[config.mk]
export PLATFORM = asap7
export DESIGN_NAME = i2c_mt9v034_cfg_seq
export DESIGN_NICKNAME = d
export VERILOG_FILES = /design/src/rtl/i2c_mt9v034_cfg_seq.sv
export SDC_FILE = /design/constraint.sdc
export NUM_CORES = 1
export LEC_CHECK = 0
export BUFFER_PORTS_ARGS = -buffer_cell BUFx2_ASAP7_75t_R
export CORE_ASPECT_RATIO = 1.5
export CORE_MARGIN = 3
export CORE_UTILIZATION = 50
export CORNER = BC
export CTS_BUF_LIST = BUFx8_ASAP7_75t_R
export CTS_CLUSTER_DIAMETER = 30
export CTS_CLUSTER_SIZE = 14
export DETAILED_ROUTE_END_ITERATION = 10
export PLACE_DENSITY_LB_ADDON = 0.05
export SKIP_CTS_REPAIR_TIMING = 1
export SYNTH_ARGS = -nofsm -noshare
export SYNTH_HDL_FRONTEND = slang
export SYNTH_SLANG_ARGS = --single-unit
[constraint.sdc]
# times in ps, capacitances in fF
create_clock -name clk -period 313 [get_ports clk]
set_input_delay 46.95 -clock clk [delete_from_list [all_inputs] [get_ports clk]]
set_output_delay 46.95 -clock clk [all_outputs]
set_load 0.5 [all_outputs]
[src/rtl/i2c_mt9v034_cfg_seq.sv]
// MT9V034 configuration sequencer: walks the register LUT, issues one I2C
// transaction per entry (read-checks first, then writes) and reports status.
module i2c_mt9v034_cfg_seq #(
    parameter logic [19:0] PWR_DLY      = 20'd1000000,
    parameter logic [15:0] GAP_CYCLES   = 16'd1000,
    parameter logic [7:0]  READ_ENTRIES = 8'd2,
    parameter logic [2:0]  MAX_RETRY    = 3'd3
) (
    input  logic        clk,
    input  logic        rst,
    input  logic        cfg_restart,
    output logic [7:0]  lut_index,
    input  logic [23:0] lut_data,
    input  logic [7:0]  lut_size,
    output logic        txn_req,
    output logic        txn_rw,
    output logic [7:0]  txn_addr,
    output logic [15:0] txn_wdata,
    input  logic        txn_done,
    input  logic        txn_nack,
    input  logic [15:0] txn_rdata,
    output logic        cfg_busy,
    output logic        cfg_done,
    output logic        cfg_err,
    output logic        cfg_id_err
);

    typedef enum logic [2:0] {
        PWRUP, FETCH, REQ, WAIT, GAP, DONE, ERR
    } state_t;

    localparam logic [19:0] GAP_EXT = {4'd0, GAP_CYCLES};

    state_t      state;
    logic [19:0] cnt;
    logic [2:0]  retry_cnt;
    logic        pwr_last;
    logic        gap_last;

    assign pwr_last = (cnt + 20'd1 >= PWR_DLY);
    assign gap_last = (cnt + 20'd1 >= GAP_EXT);

    always_ff @(posedge clk) begin
        if (rst) begin
            state      <= PWRUP;
            cnt        <= '0;
            retry_cnt  <= '0;
            lut_index  <= '0;
            txn_req    <= 1'b0;
            txn_rw     <= 1'b0;
            txn_addr   <= '0;
            txn_wdata  <= '0;
            cfg_busy   <= 1'b1;
            cfg_done   <= 1'b0;
            cfg_err    <= 1'b0;
            cfg_id_err <= 1'b0;
        end else begin
            case (state)
                PWRUP: begin
                    if (pwr_last) begin
                        cnt   <= '0;
                        state <= (lut_size == 8'd0) ? DONE : FETCH;
                    end else begin
                        cnt <= cnt + 20'd1;
                    end
                end
                FETCH: begin
                    // txn_req is raised here so it is already high during REQ
                    txn_addr  <= lut_data[23:16];
                    txn_wdata <= lut_data[15:0];
                    txn_rw    <= (lut_index < READ_ENTRIES);
                    txn_req   <= 1'b1;
                    state     <= REQ;
                end
                REQ: begin
                    state <= WAIT;
                end
                WAIT: begin
                    if (txn_done && txn_req) begin
                        txn_req <= 1'b0;
                        if (txn_nack) begin
                            if (retry_cnt < MAX_RETRY) begin
                                retry_cnt <= retry_cnt + 3'd1;
                                state     <= GAP;
                            end else begin
                                state <= ERR;
                            end
                        end else begin
                            if (txn_rw && (txn_rdata != txn_wdata))
                                cfg_id_err <= 1'b1;
                            retry_cnt <= '0;
                            lut_index <= lut_index + 8'd1;
                            state     <= GAP;
                        end
                    end
                end
                GAP: begin
                    // a NACK retry lands back in FETCH with the index unchanged
                    if (gap_last) begin
                        cnt   <= '0;
                        state <= (lut_index >= lut_size) ? DONE : FETCH;
                    end else begin
                        cnt <= cnt + 20'd1;
                    end
                end
                DONE, ERR: begin
                    cfg_busy <= 1'b0;
                    if (state == DONE) cfg_done <= 1'b1;
                    else               cfg_err  <= 1'b1;
                    if (cfg_restart) begin
                        cfg_busy   <= 1'b1;
                        cfg_done   <= 1'b0;
                        cfg_err    <= 1'b0;
                        cfg_id_err <= 1'b0;
                        retry_cnt  <= '0;
                        lut_index  <= '0;
                        cnt        <= '0;
                        state      <= FETCH;
                    end
                end
                default: begin
                    state <= PWRUP;
                end
            endcase
        end
    end

endmodule
==> summary.txt, run 1 <==
CP required: 345 ps
Startpoint types: register
Final period utilization: 92.29%
Post-Syn Nets: 467
Setup Skew: 2.517 ps
Asr flop ratio synth: 0%
Initial Util: 52.53%
Clk sink count: 64
M3 wire len: 554 µm
Avg Cell Area, Syn: 0.1290 µm²
Main synth FF type: DFFHQNx1
Mapped Cells: 414
Vias: 3955
First-pass GRT wire length: 1863 µm
Row count: 45
Synth Register Bits: 64
Final Critical Period: 288.9 ps
RSZ-0062 raised after global routing: false
Mapped cell area: 53.42 µm²
PD cells: 17740 mW/mm²
Die Span Y: 18.66 µm
Worst-margin pin slew: 78.01 ps
DRC Markers: 0
Crit path kind: reg2reg
Htree depth: 3
Most instantiated library cell after synthesis: DFFHQNx1
Chip width: 14.44 µm
Syn. warnings: 1
Share of Yosys cell area claimed by the top area cell type: 34.93%
M2 WL: 470 µm
Yosys top cell by area: DFFHQNx1
Full die area: 269.4 µm²
Status: complete, no violations
Top cells by area, synth: DFFHQNx1 (35%), XOR2x2 (7.2%), OA211x2 (7.0%), NAND2x1 (6.6%), INVx1 (4.3%)
Largest net degree at the start of global routing: 38
Tot Pwr: 1.135 mW
Design Area, Final: 63.96 µm²
Clock insertion delay at the later pin of the skew report: 41 ps
Peak supply drop: 3996 µV
Clk slew on worst S/H paths: 12 ps
Worst rel slew slack: 75.62%
DRT Wirelength: 1229 µm
N_diodes: 0
Max Used Layer: M5
Iteration-0 DRC Markers: 78
GRT Overall Usage: 5.413%
Netlist cell types: 36
Core area: 101.7 µm²
Lkg Pwr: 42.25 nW
GR Overflow Total: 0
Setup violators final: 0
WP data arrival: 321 ps
Vias in the first global route: 3677
Post-DP HPWL: 996.1 µm
Via/cell ratio: 6.603
MaxCap Viol Count: 0
CP Capture Type: register
Root buffer cell: BUFx8
HP Class: in2reg
Io pins: 91
DRT antenna net count: 0
Inserted Clock Buffers: 9
Area Overhead vs Synth: 19.73%
Max Transition Viols Final: 0
WL M4: 88 µm
Final hold vios: 0
Seq/Total Area, Yosys: 34.93%
Clock Tree Buf Depth: 2
DRT Pass-1 Iters: 4
Setup TNS: 0 ps
Placed Area: 61.69 µm²
GPL Wtd Cong: 0.5531
Post-synth top cells: DFFHQNx1 (64), INVx1 (52), NAND2x1 (40), OA211x2 (32), XOR2x2 (24)
Fmax: 3462 MHz
Port Buffer Count: 90
DR WL/cell: 2.052 µm
CTS tree: done
Nets@finish: 557
Share of layout cells above drive strength 1: 44.60%
Worst-path fanout max: 16
-- critical path, stage by stage (launching register included) --
cell and delay, ps:
DFFHQNx1 48, OR5x1 41, BUFx3 25, OR4x1 29
AOI21x1 14, OR2x2 17, AND4x2 27, OA31x2 45
AND3x1 26
-- power breakdown --
part | switching [mW] | leakage [nW] | total, mW | internal (mW)
registers | 0.0559 | 10.5 | 0.467 | 0.411
logic | 0.160 | 29.9 | 0.381 | 0.221
clock network | 0.131 | 1.91 | 0.287 | 0.156
-- flip-flops by register name (all words and copies together) (netlist names) --
| register | cells |
|---|---|
| cnt | 20 |
| txn_wdata | 16 |
| lut_index | 8 |
| txn_addr | 8 |
| retry_cnt | 3 |
| state | 3 |
| cfg_busy | 1 |
| cfg_done | 1 |
| cfg_err | 1 |
| cfg_id_err | 1 |
| txn_req | 1 |
| txn_rw | 1 |
-- final cells by class --
class                   instances  area [µm²]
inverters                      52       2.274
clock buffers                  10       1.750
clock inverters                 6      0.5249
well taps                      90       2.624
multi-input cells             276       30.55
repair buffers                101       7.582
flip-flops and latches         64       18.66
fillers                       581       37.73
-- cell usage in the layout (no fill, tap or decap), types with 2 or more instances in the layout --
cell	count
OR4x1	17
OA211x2	32
OR5x1	3
BUFx3	10
AO21x1	19
AO32x1	5
NAND2x1	40
OR3x1	21
BUFx8	10
OA21x2	9
NOR3x1	5
AND3x1	13
AOI21x1	12
DFFHQNx1	64
BUFx2	90
AND4x1	6
OA31x2	2
OAI21x1	10
AND5x1	2
NOR2x1	8
AO221x1	2
AND2x4	10
INVx4	3
INVx1	52
INVx3	2
XNOR2x2	4
OR2x2	10
XOR2x2	24
AND2x2	12
OA221x2	2
-- cell families (layout without fill, tap and decap cells) --
logic type               after synthesis  in the layout  synth area share (%)
AO/OA/AOI/OAI                         97             97                 21.12
XOR/XNOR                              28             28                 8.406
adder cells (fa/ha/maj)                1              1                0.2456
buffers and inverters                 74            169                 7.888
flip-flops                            64             64                 34.93
AND/OR/NAND/NOR                      150            150                 27.40
-- per-layer routing --
metal / global-route usage [%] / up-vias
M5: 3.392 / 0
M6: 0 / 0
M3: 10.16 / 202
M2: 10.95 / 2071
M1: - / 1610
M7: 0 / -
M4: 2.076 / 72
-- metrics by stage --
step | instances | hold WS [ps] | setup WS, ps | util [%]
after floorplan | 414 | 35.28 | 31.82 | -
after global placement | 583 | 36.40 | 25.97 | 60.66
after detailed placement | 583 | 36.74 | 22.05 | 60.66
after CTS | 599 | 25.47 | 25.87 | 62.90
after global routing | 599 | 24.35 | 16.70 | 62.90
final | 599 | 26.42 | 24.14 | 62.90
-- final timing paths --
check | from | end | slack (ps) | cells past startpoint
hold / removal | lut_data[18] | txn_addr[2]$_SDFFE_PP0P_ | 26 | 2
hold reg to reg | cfg_id_err$_SDFFE_PP0P_ | cfg_id_err$_SDFFE_PP0P_ | 37 | 1
setup / recovery | cnt[3]$_SDFFE_PP0P_ | cnt[15]$_SDFFE_PP0P_ | 24 | 8
setup reg to reg | cnt[3]$_SDFFE_PP0P_ | cnt[15]$_SDFFE_PP0P_ | 24 | 8
(Power assumes the default switching activity.)
==> inputs of run 2 (changes only) <==
CELL_PAD_IN_SITES_DETAIL_PLACEMENT = 0   (was unset)
CELL_PAD_IN_SITES_GLOBAL_PLACEMENT = 2   (was unset)
CORE_UTILIZATION = 36   (was 50)
==> run 2 against run 1 <==
Largest cell class unchanged. Register-to-register slack is essentially flat. Cell count is 2.7% higher. Clock power shrank 3%.
==> summary.txt, run 2 (synthesis gave the netlist of run 1 again) <==
Register Area: 18.66 µm²
GPL Wtd Cong: 0.5447
DRC Markers: 0
Worst-margin pin slew: 82.85 ps
Tightest hold margin: 26.67 ps
Port Buffer Count: 90
Worst Setup EP: cnt[1]$_SDFFE_PP0P_
FF-to-FF path depth: 7
DRT antenna net count: 0
Initial Util: 37.08%
GR Overflow Total: 0
Design Area, Final: 64.15 µm²
PD cells: 17520 mW/mm²
Core area: 144.1 µm²
Multi-input logic area: 30.55 µm²
Io pins: 91
N_diodes: 0
Reg with most FFs: cnt
Tot Pwr: 1.124 mW
CP Capture Type: register
Largest net degree at the start of global routing: 38
Clock Tree Buf Depth: 2
Fmax: 3450 MHz
Max Transition Viols Final: 0
M2 WL: 505 µm
Setup Skew: 2.589 ps
DR WL/cell: 2.195 µm
DRT Pass-1 Iters: 3
CP max stage delay: 51 ps
M3 wire len: 603 µm
CTS tree: done
WL M4: 98 µm
Root buffer cell: BUFx8
Largest register FFs: 20
Dpl cells: 599
Vias in the first global route: 3752
Placed Area: 61.98 µm²
Chip width: 15.95 µm
Htree depth: 3
CP required: 345 ps
Clock insertion delay at the later pin of the skew report: 41 ps
Worst Slack Setup Final: 23.11 ps
Final Util: 44.53%
Post-DP HPWL: 1086 µm
Max Used Layer: M5
Clk slew on worst S/H paths: 12 ps
Clk sink count: 64
Via/cell ratio: 6.281
Setup violators final: 0
HP Class: in2reg
First-pass GRT wire length: 2020 µm
Peak supply drop: 5563 µV
Die Span Y: 20.92 µm
Crit path kind: reg2reg
Largest regs: cnt: 20 flops, txn_wdata: 16 flops
Nets@finish: 555
Final hold vios: 0
Slowest CP cell: DFFHQNx1
Critical path origin: cnt[10]$_SDFFE_PP0P_
Row count: 54
RR Endpoint: cnt[1]$_SDFFE_PP0P_
DRT Wirelength: 1350 µm
Full die area: 333.6 µm²
Fin cells: 615
Setup TNS: 0 ps
Lkg Pwr: 41.73 nW
Crit path buf inv count: 0
Register-to-register setup slack: 23 ps
Worst rel slew slack: 74.11%
CP cell instances: OR5x1 -> OR3x2 -> OR4x1 -> OAI22x1 -> AND4x2 -> OA31x2 -> AND3x1
Share of layout cells above drive strength 1: 44.18%
Largest delay contributor family on the critical path: simple AND/OR/NAND/NOR gates
Iteration-0 DRC Markers: 109
Startpoint types: register
Fillers: 799
Inserted Clock Buffers: 9
GRT Overall Usage: 4.829%
MaxCap Viol Count: 0
Pre-CTS WS: 19.82 ps
Final period utilization: 92.62%
RR Startpoint: cnt[10]$_SDFFE_PP0P_
Crit. path cell count: 7
Commonest non-fill, non-tap cell in the layout: BUFx2
Hold-critical path depth: 2
Status: complete, no violations
Commonest non-fill, non-tap cells in the layout: BUFx2 (90), DFFHQNx1 (64), INVx1 (53), NAND2x1 (40), OA211x2 (32)
Area Overhead vs Synth: 20.09%
WP data arrival: 322 ps
Vias: 3863
Worst-path fanout max: 16
RSZ-0062 raised after global routing: false
Final Critical Period: 289.9 ps
==> run 2: worst min path at each step <==
| stage | slack, ps | startpoint | to |
|---|---|---|---|
| after floorplan | 35 | cfg_done$_SDFFE_PP0P_ | cfg_done$_SDFFE_PP0P_ |
| after global placement | 36 | cfg_done$_SDFFE_PP0P_ | cfg_done$_SDFFE_PP0P_ |
| after global routing | 24 | lut_data[18] | txn_addr[2]$_SDFFE_PP0P_ |
| after detailed placement | 36 | cfg_done$_SDFFE_PP0P_ | cfg_done$_SDFFE_PP0P_ |
| after CTS | 25 | lut_data[16] | txn_addr[0]$_SDFFE_PP0P_ |
| final | 27 | lut_data[16] | txn_addr[0]$_SDFFE_PP0P_ |
==> run 2: where the power goes <==
group | leakage, nW | switching, mW | internal, mW
Sequential | 10.5 | 0.0560 | 0.411
Combinational | 29.5 | 0.161 | 0.218
Clock | 1.80 | 0.126 | 0.152
==> run 2: per-layer routing <==
layer,global-route usage [%],up-vias
M7,0,-
M6,0,0
M5,3.458,0
M4,1.978,67
M3,8.946,167
M2,9.401,2023
M1,-,1606
==> run 2: area by class of cell <==
cell class                      instances  area share [%]
Sequential cell                        64           29.09
Tap cell                              108           4.909
Timing Repair Buffer                   99           11.45
Inverter                               52           3.545
Clock buffer                           10           2.727
Multi-Input combinational cell        276           47.61
Clock inverter                          6          0.6591
==> inputs of run 3 (changes only) <==
ABC_AREA = 1   (was unset)
CORE_UTILIZATION = 37   (was 36)
==> run 3 against run 2 <==
Synthesized cell count rose by 29%. Power shrank 43%. First-iteration DRC count fell by 19%. Maximum frequency increased by 1.4%. Critical endpoint is now cnt[18]$_SDFFE_PP0P_. Global-route usage is 0.51 points higher. Cell count is 22% higher. Highest routed layer unchanged. Combinational power fell by 90%. Clock skew is 0.88 ps higher. Clock-buffer cell count unchanged. Final area grew 19%. Sequential cell count did not move. Sequential power shrank 33%.
==> summary.txt, run 3 <==
Net Sw Power: 0.1588 mW
Crit path kind: reg2reg
Inserted Clock Buffers: 9
Final period utilization: 91.30%
Grt M4 use: 1.740%
Root buffer cell: BUFx8
Setup TNS: 0 ps
Iteration-0 DRC Markers: 88
Placed Area: 74.36 µm²
Post-DP HPWL: 1375 µm
Die Span Y: 22.21 µm
Full die area: 373.1 µm²
Post-Syn Nets: 586
GPL Wtd Cong: 0.5359
Worst-path fanout max: 13
Chip width: 16.80 µm
Vias in the first global route: 4500
DRT antenna net count: 0
Post-synth top cells: INVx1 (78), NAND2x1 (73), DFFHQNx1 (64), NOR2x1 (47), OAI21x1 (40)
DRC Markers: 0
Largest net degree at the start of global routing: 32
Design Area, Final: 76.63 µm²
Lkg Pwr: 49.72 nW
Commonest non-fill, non-tap cells in the layout: BUFx2 (90), INVx1 (78), NAND2x1 (73), DFFHQNx1 (64), NOR2x1 (47)
GR Overflow Total: 0
Mapped cell area: 64.78 µm²
Core area: 171.2 µm²
CP Capture Type: register
First-pass GRT wire length: 2505 µm
Largest register FFs: 20
Commonest non-fill, non-tap cell in the layout: BUFx2
Grt M2 use: 10.38%
HP Class: in2reg
Setup violators final: 0
Htree depth: 3
RSZ-0062 raised after global routing: false
Synth Register Bits: 64
Nets@finish: 682
Setup Skew: 3.465 ps
Main synth FF type: DFFHQNx1
N_diodes: 0
Avg Cell Area, Syn: 0.1215 µm²
Clk slew on worst S/H paths: 13 ps
Clock Tree Buf Depth: 2
Most instantiated library cell after synthesis: INVx1
Seq/Total Area, Yosys: 28.81%
Worst-margin pin slew: 86.56 ps
DR WL/cell: 2.174 µm
Clk sink count: 64
Yosys top cell by area: DFFHQNx1
CTS tree: done
Reg with most FFs: cnt
Share of layout cells above drive strength 1: 36.28%
Share of power burned in registers: 48.2%
Netlist cell types: 36
Fmax: 3499 MHz
Peak supply drop: 3241 µV
Net Sw Frac: 24.58%
Share of Yosys cell area claimed by the top area cell type: 28.81%
Max Transition Viols Final: 0
GRT Overall Usage: 5.339%
PD cells: 8430 mW/mm²
Clock power frac: 45.7%
Final Util: 44.77%
Area Overhead vs Synth: 18.30%
CP required: 341 ps
Multi-input logic area: 40.46 µm²
Syn. warnings: 1
MaxCap Viol Count: 0
Final hold vios: 0
Internal power: 0.4872 mW
WP data arrival: 314 ps
Final Critical Period: 285.8 ps
Mapped Cells: 533
DRT Wirelength: 1635 µm
Fillers: 947
Top cells by area, synth: DFFHQNx1 (29%), NAND2x1 (9.9%), OAI21x1 (7.2%), AOI21x1 (6.5%), XOR2x2 (6.4%)
Via/cell ratio: 6.074
Row count: 59
Register Area: 18.66 µm²
GR peak layer: M3
DRT Pass-1 Iters: 3
Initial Util: 37.84%
Worst rel slew slack: 72.95%
Vias: 4568
Largest regs: cnt: 20 flops, txn_wdata: 16 flops
Grt M3 use: 11.64%
Startpoint types: register
Port Buffer Count: 90
Io pins: 91
Status: complete, no violations
Clock insertion delay at the later pin of the skew report: 42 ps
Combinational share of power: 6.2%
Asr flop ratio synth: 0%
==> run 3: cell types whose count changed in the layout (fill, tap and decap cells not counted), moves of 6 or more <==
cell / before / now
NOR2x1: 8 / 47
OA211x2: 32 / 26
OR3x1: 21 / 0
NAND3x1: 0 / 9
NAND2x2: 0 / 12
NOR2x2: 0 / 7
INVx1: 53 / 78
AOI21x1: 12 / 36
OAI21x1: 10 / 40
OR4x1: 17 / 3
AND2x4: 10 / 0
NAND2x1: 40 / 73
==> run 3: critical path, stage by stage, from the launching register on <==
cell	delay, ps
DFFHQNx1	50
NOR2x2	22
NAND2x2	19
NOR2x2	17
NAND2x2	19
OAI21x1	13
NAND2x1	24
NAND2x2	11
INVx2	8
NOR2x1	14
AOI21x1	21
BUFx6f	24
OAI21x1	10
AOI21x1	9
==> run 3: path summary, 6_finish.rpt <==
path / from / endpoint / slack [ps] / cells after the start
max: cnt[0]$_SDFFE_PP0P_ / cnt[18]$_SDFFE_PP0P_ / 27 / 13
min: lut_data[12] / txn_wdata[12]$_SDFFE_PP0P_ / 25 / 2
max reg2reg: cnt[0]$_SDFFE_PP0P_ / cnt[18]$_SDFFE_PP0P_ / 27 / 13
min reg2reg: cfg_id_err$_SDFFE_PP0P_ / cfg_id_err$_SDFFE_PP0P_ / 37 / 1
==> run 3: per-stage QoR <==
step | hold slack [ps] | instances | power [mW] | setup slack (ps)
6_report | 25.15 | 752 | 0.6460 | 27.22
5_1_grt | 22.69 | 752 | 0.6626 | 16.60
4_1_cts | 23.70 | 752 | 0.6522 | 28.48
3_5_place_dp | 36.80 | 736 | 0.3613 | 31.78
3_3_place_gp | 36.24 | 736 | 0.3609 | 37.39
2_1_floorplan | 35.24 | 533 | 0.3430 | 49.69
==> run 3: power groups by stage <==
stage	logic (mW)	clock network, mW	registers, mW
floorplan	0.0219	0	0.321
global placement	0.0397	0	0.321
detailed placement	0.0400	0	0.321
CTS	0.0401	0.301	0.311
global route	0.0417	0.310	0.311
finish	0.0397	0.295	0.311
==> run 3: logic make-up after synthesis <==
| group | synth area share, % |
|---|---|
| flops | 28.81 |
| xor+xnor | 7.450 |
| compound gates | 23.36 |
| buf+inv | 8.733 |
| simple gates | 31.65 |
==> run 3: final cells by class <==
type,instances,share of cell area [%]
clock buffer,10,2.283
timing repair buffer,106,10.62
inverter,82,4.775
clock inverter,6,0.6849
tap,118,4.490
multi-input combinational,366,52.80
sequential,64,24.35
==> run 3: per-layer routing <==
| layer | up-vias | wire [µm] |
|---|---|---|
| M7 | - | 0 |
| M6 | 0 | 0 |
| M5 | 0 | 86 |
| M4 | 53 | 98 |
| M3 | 146 | 837 |
| M2 | 2459 | 612 |
| M1 | 1910 | - |
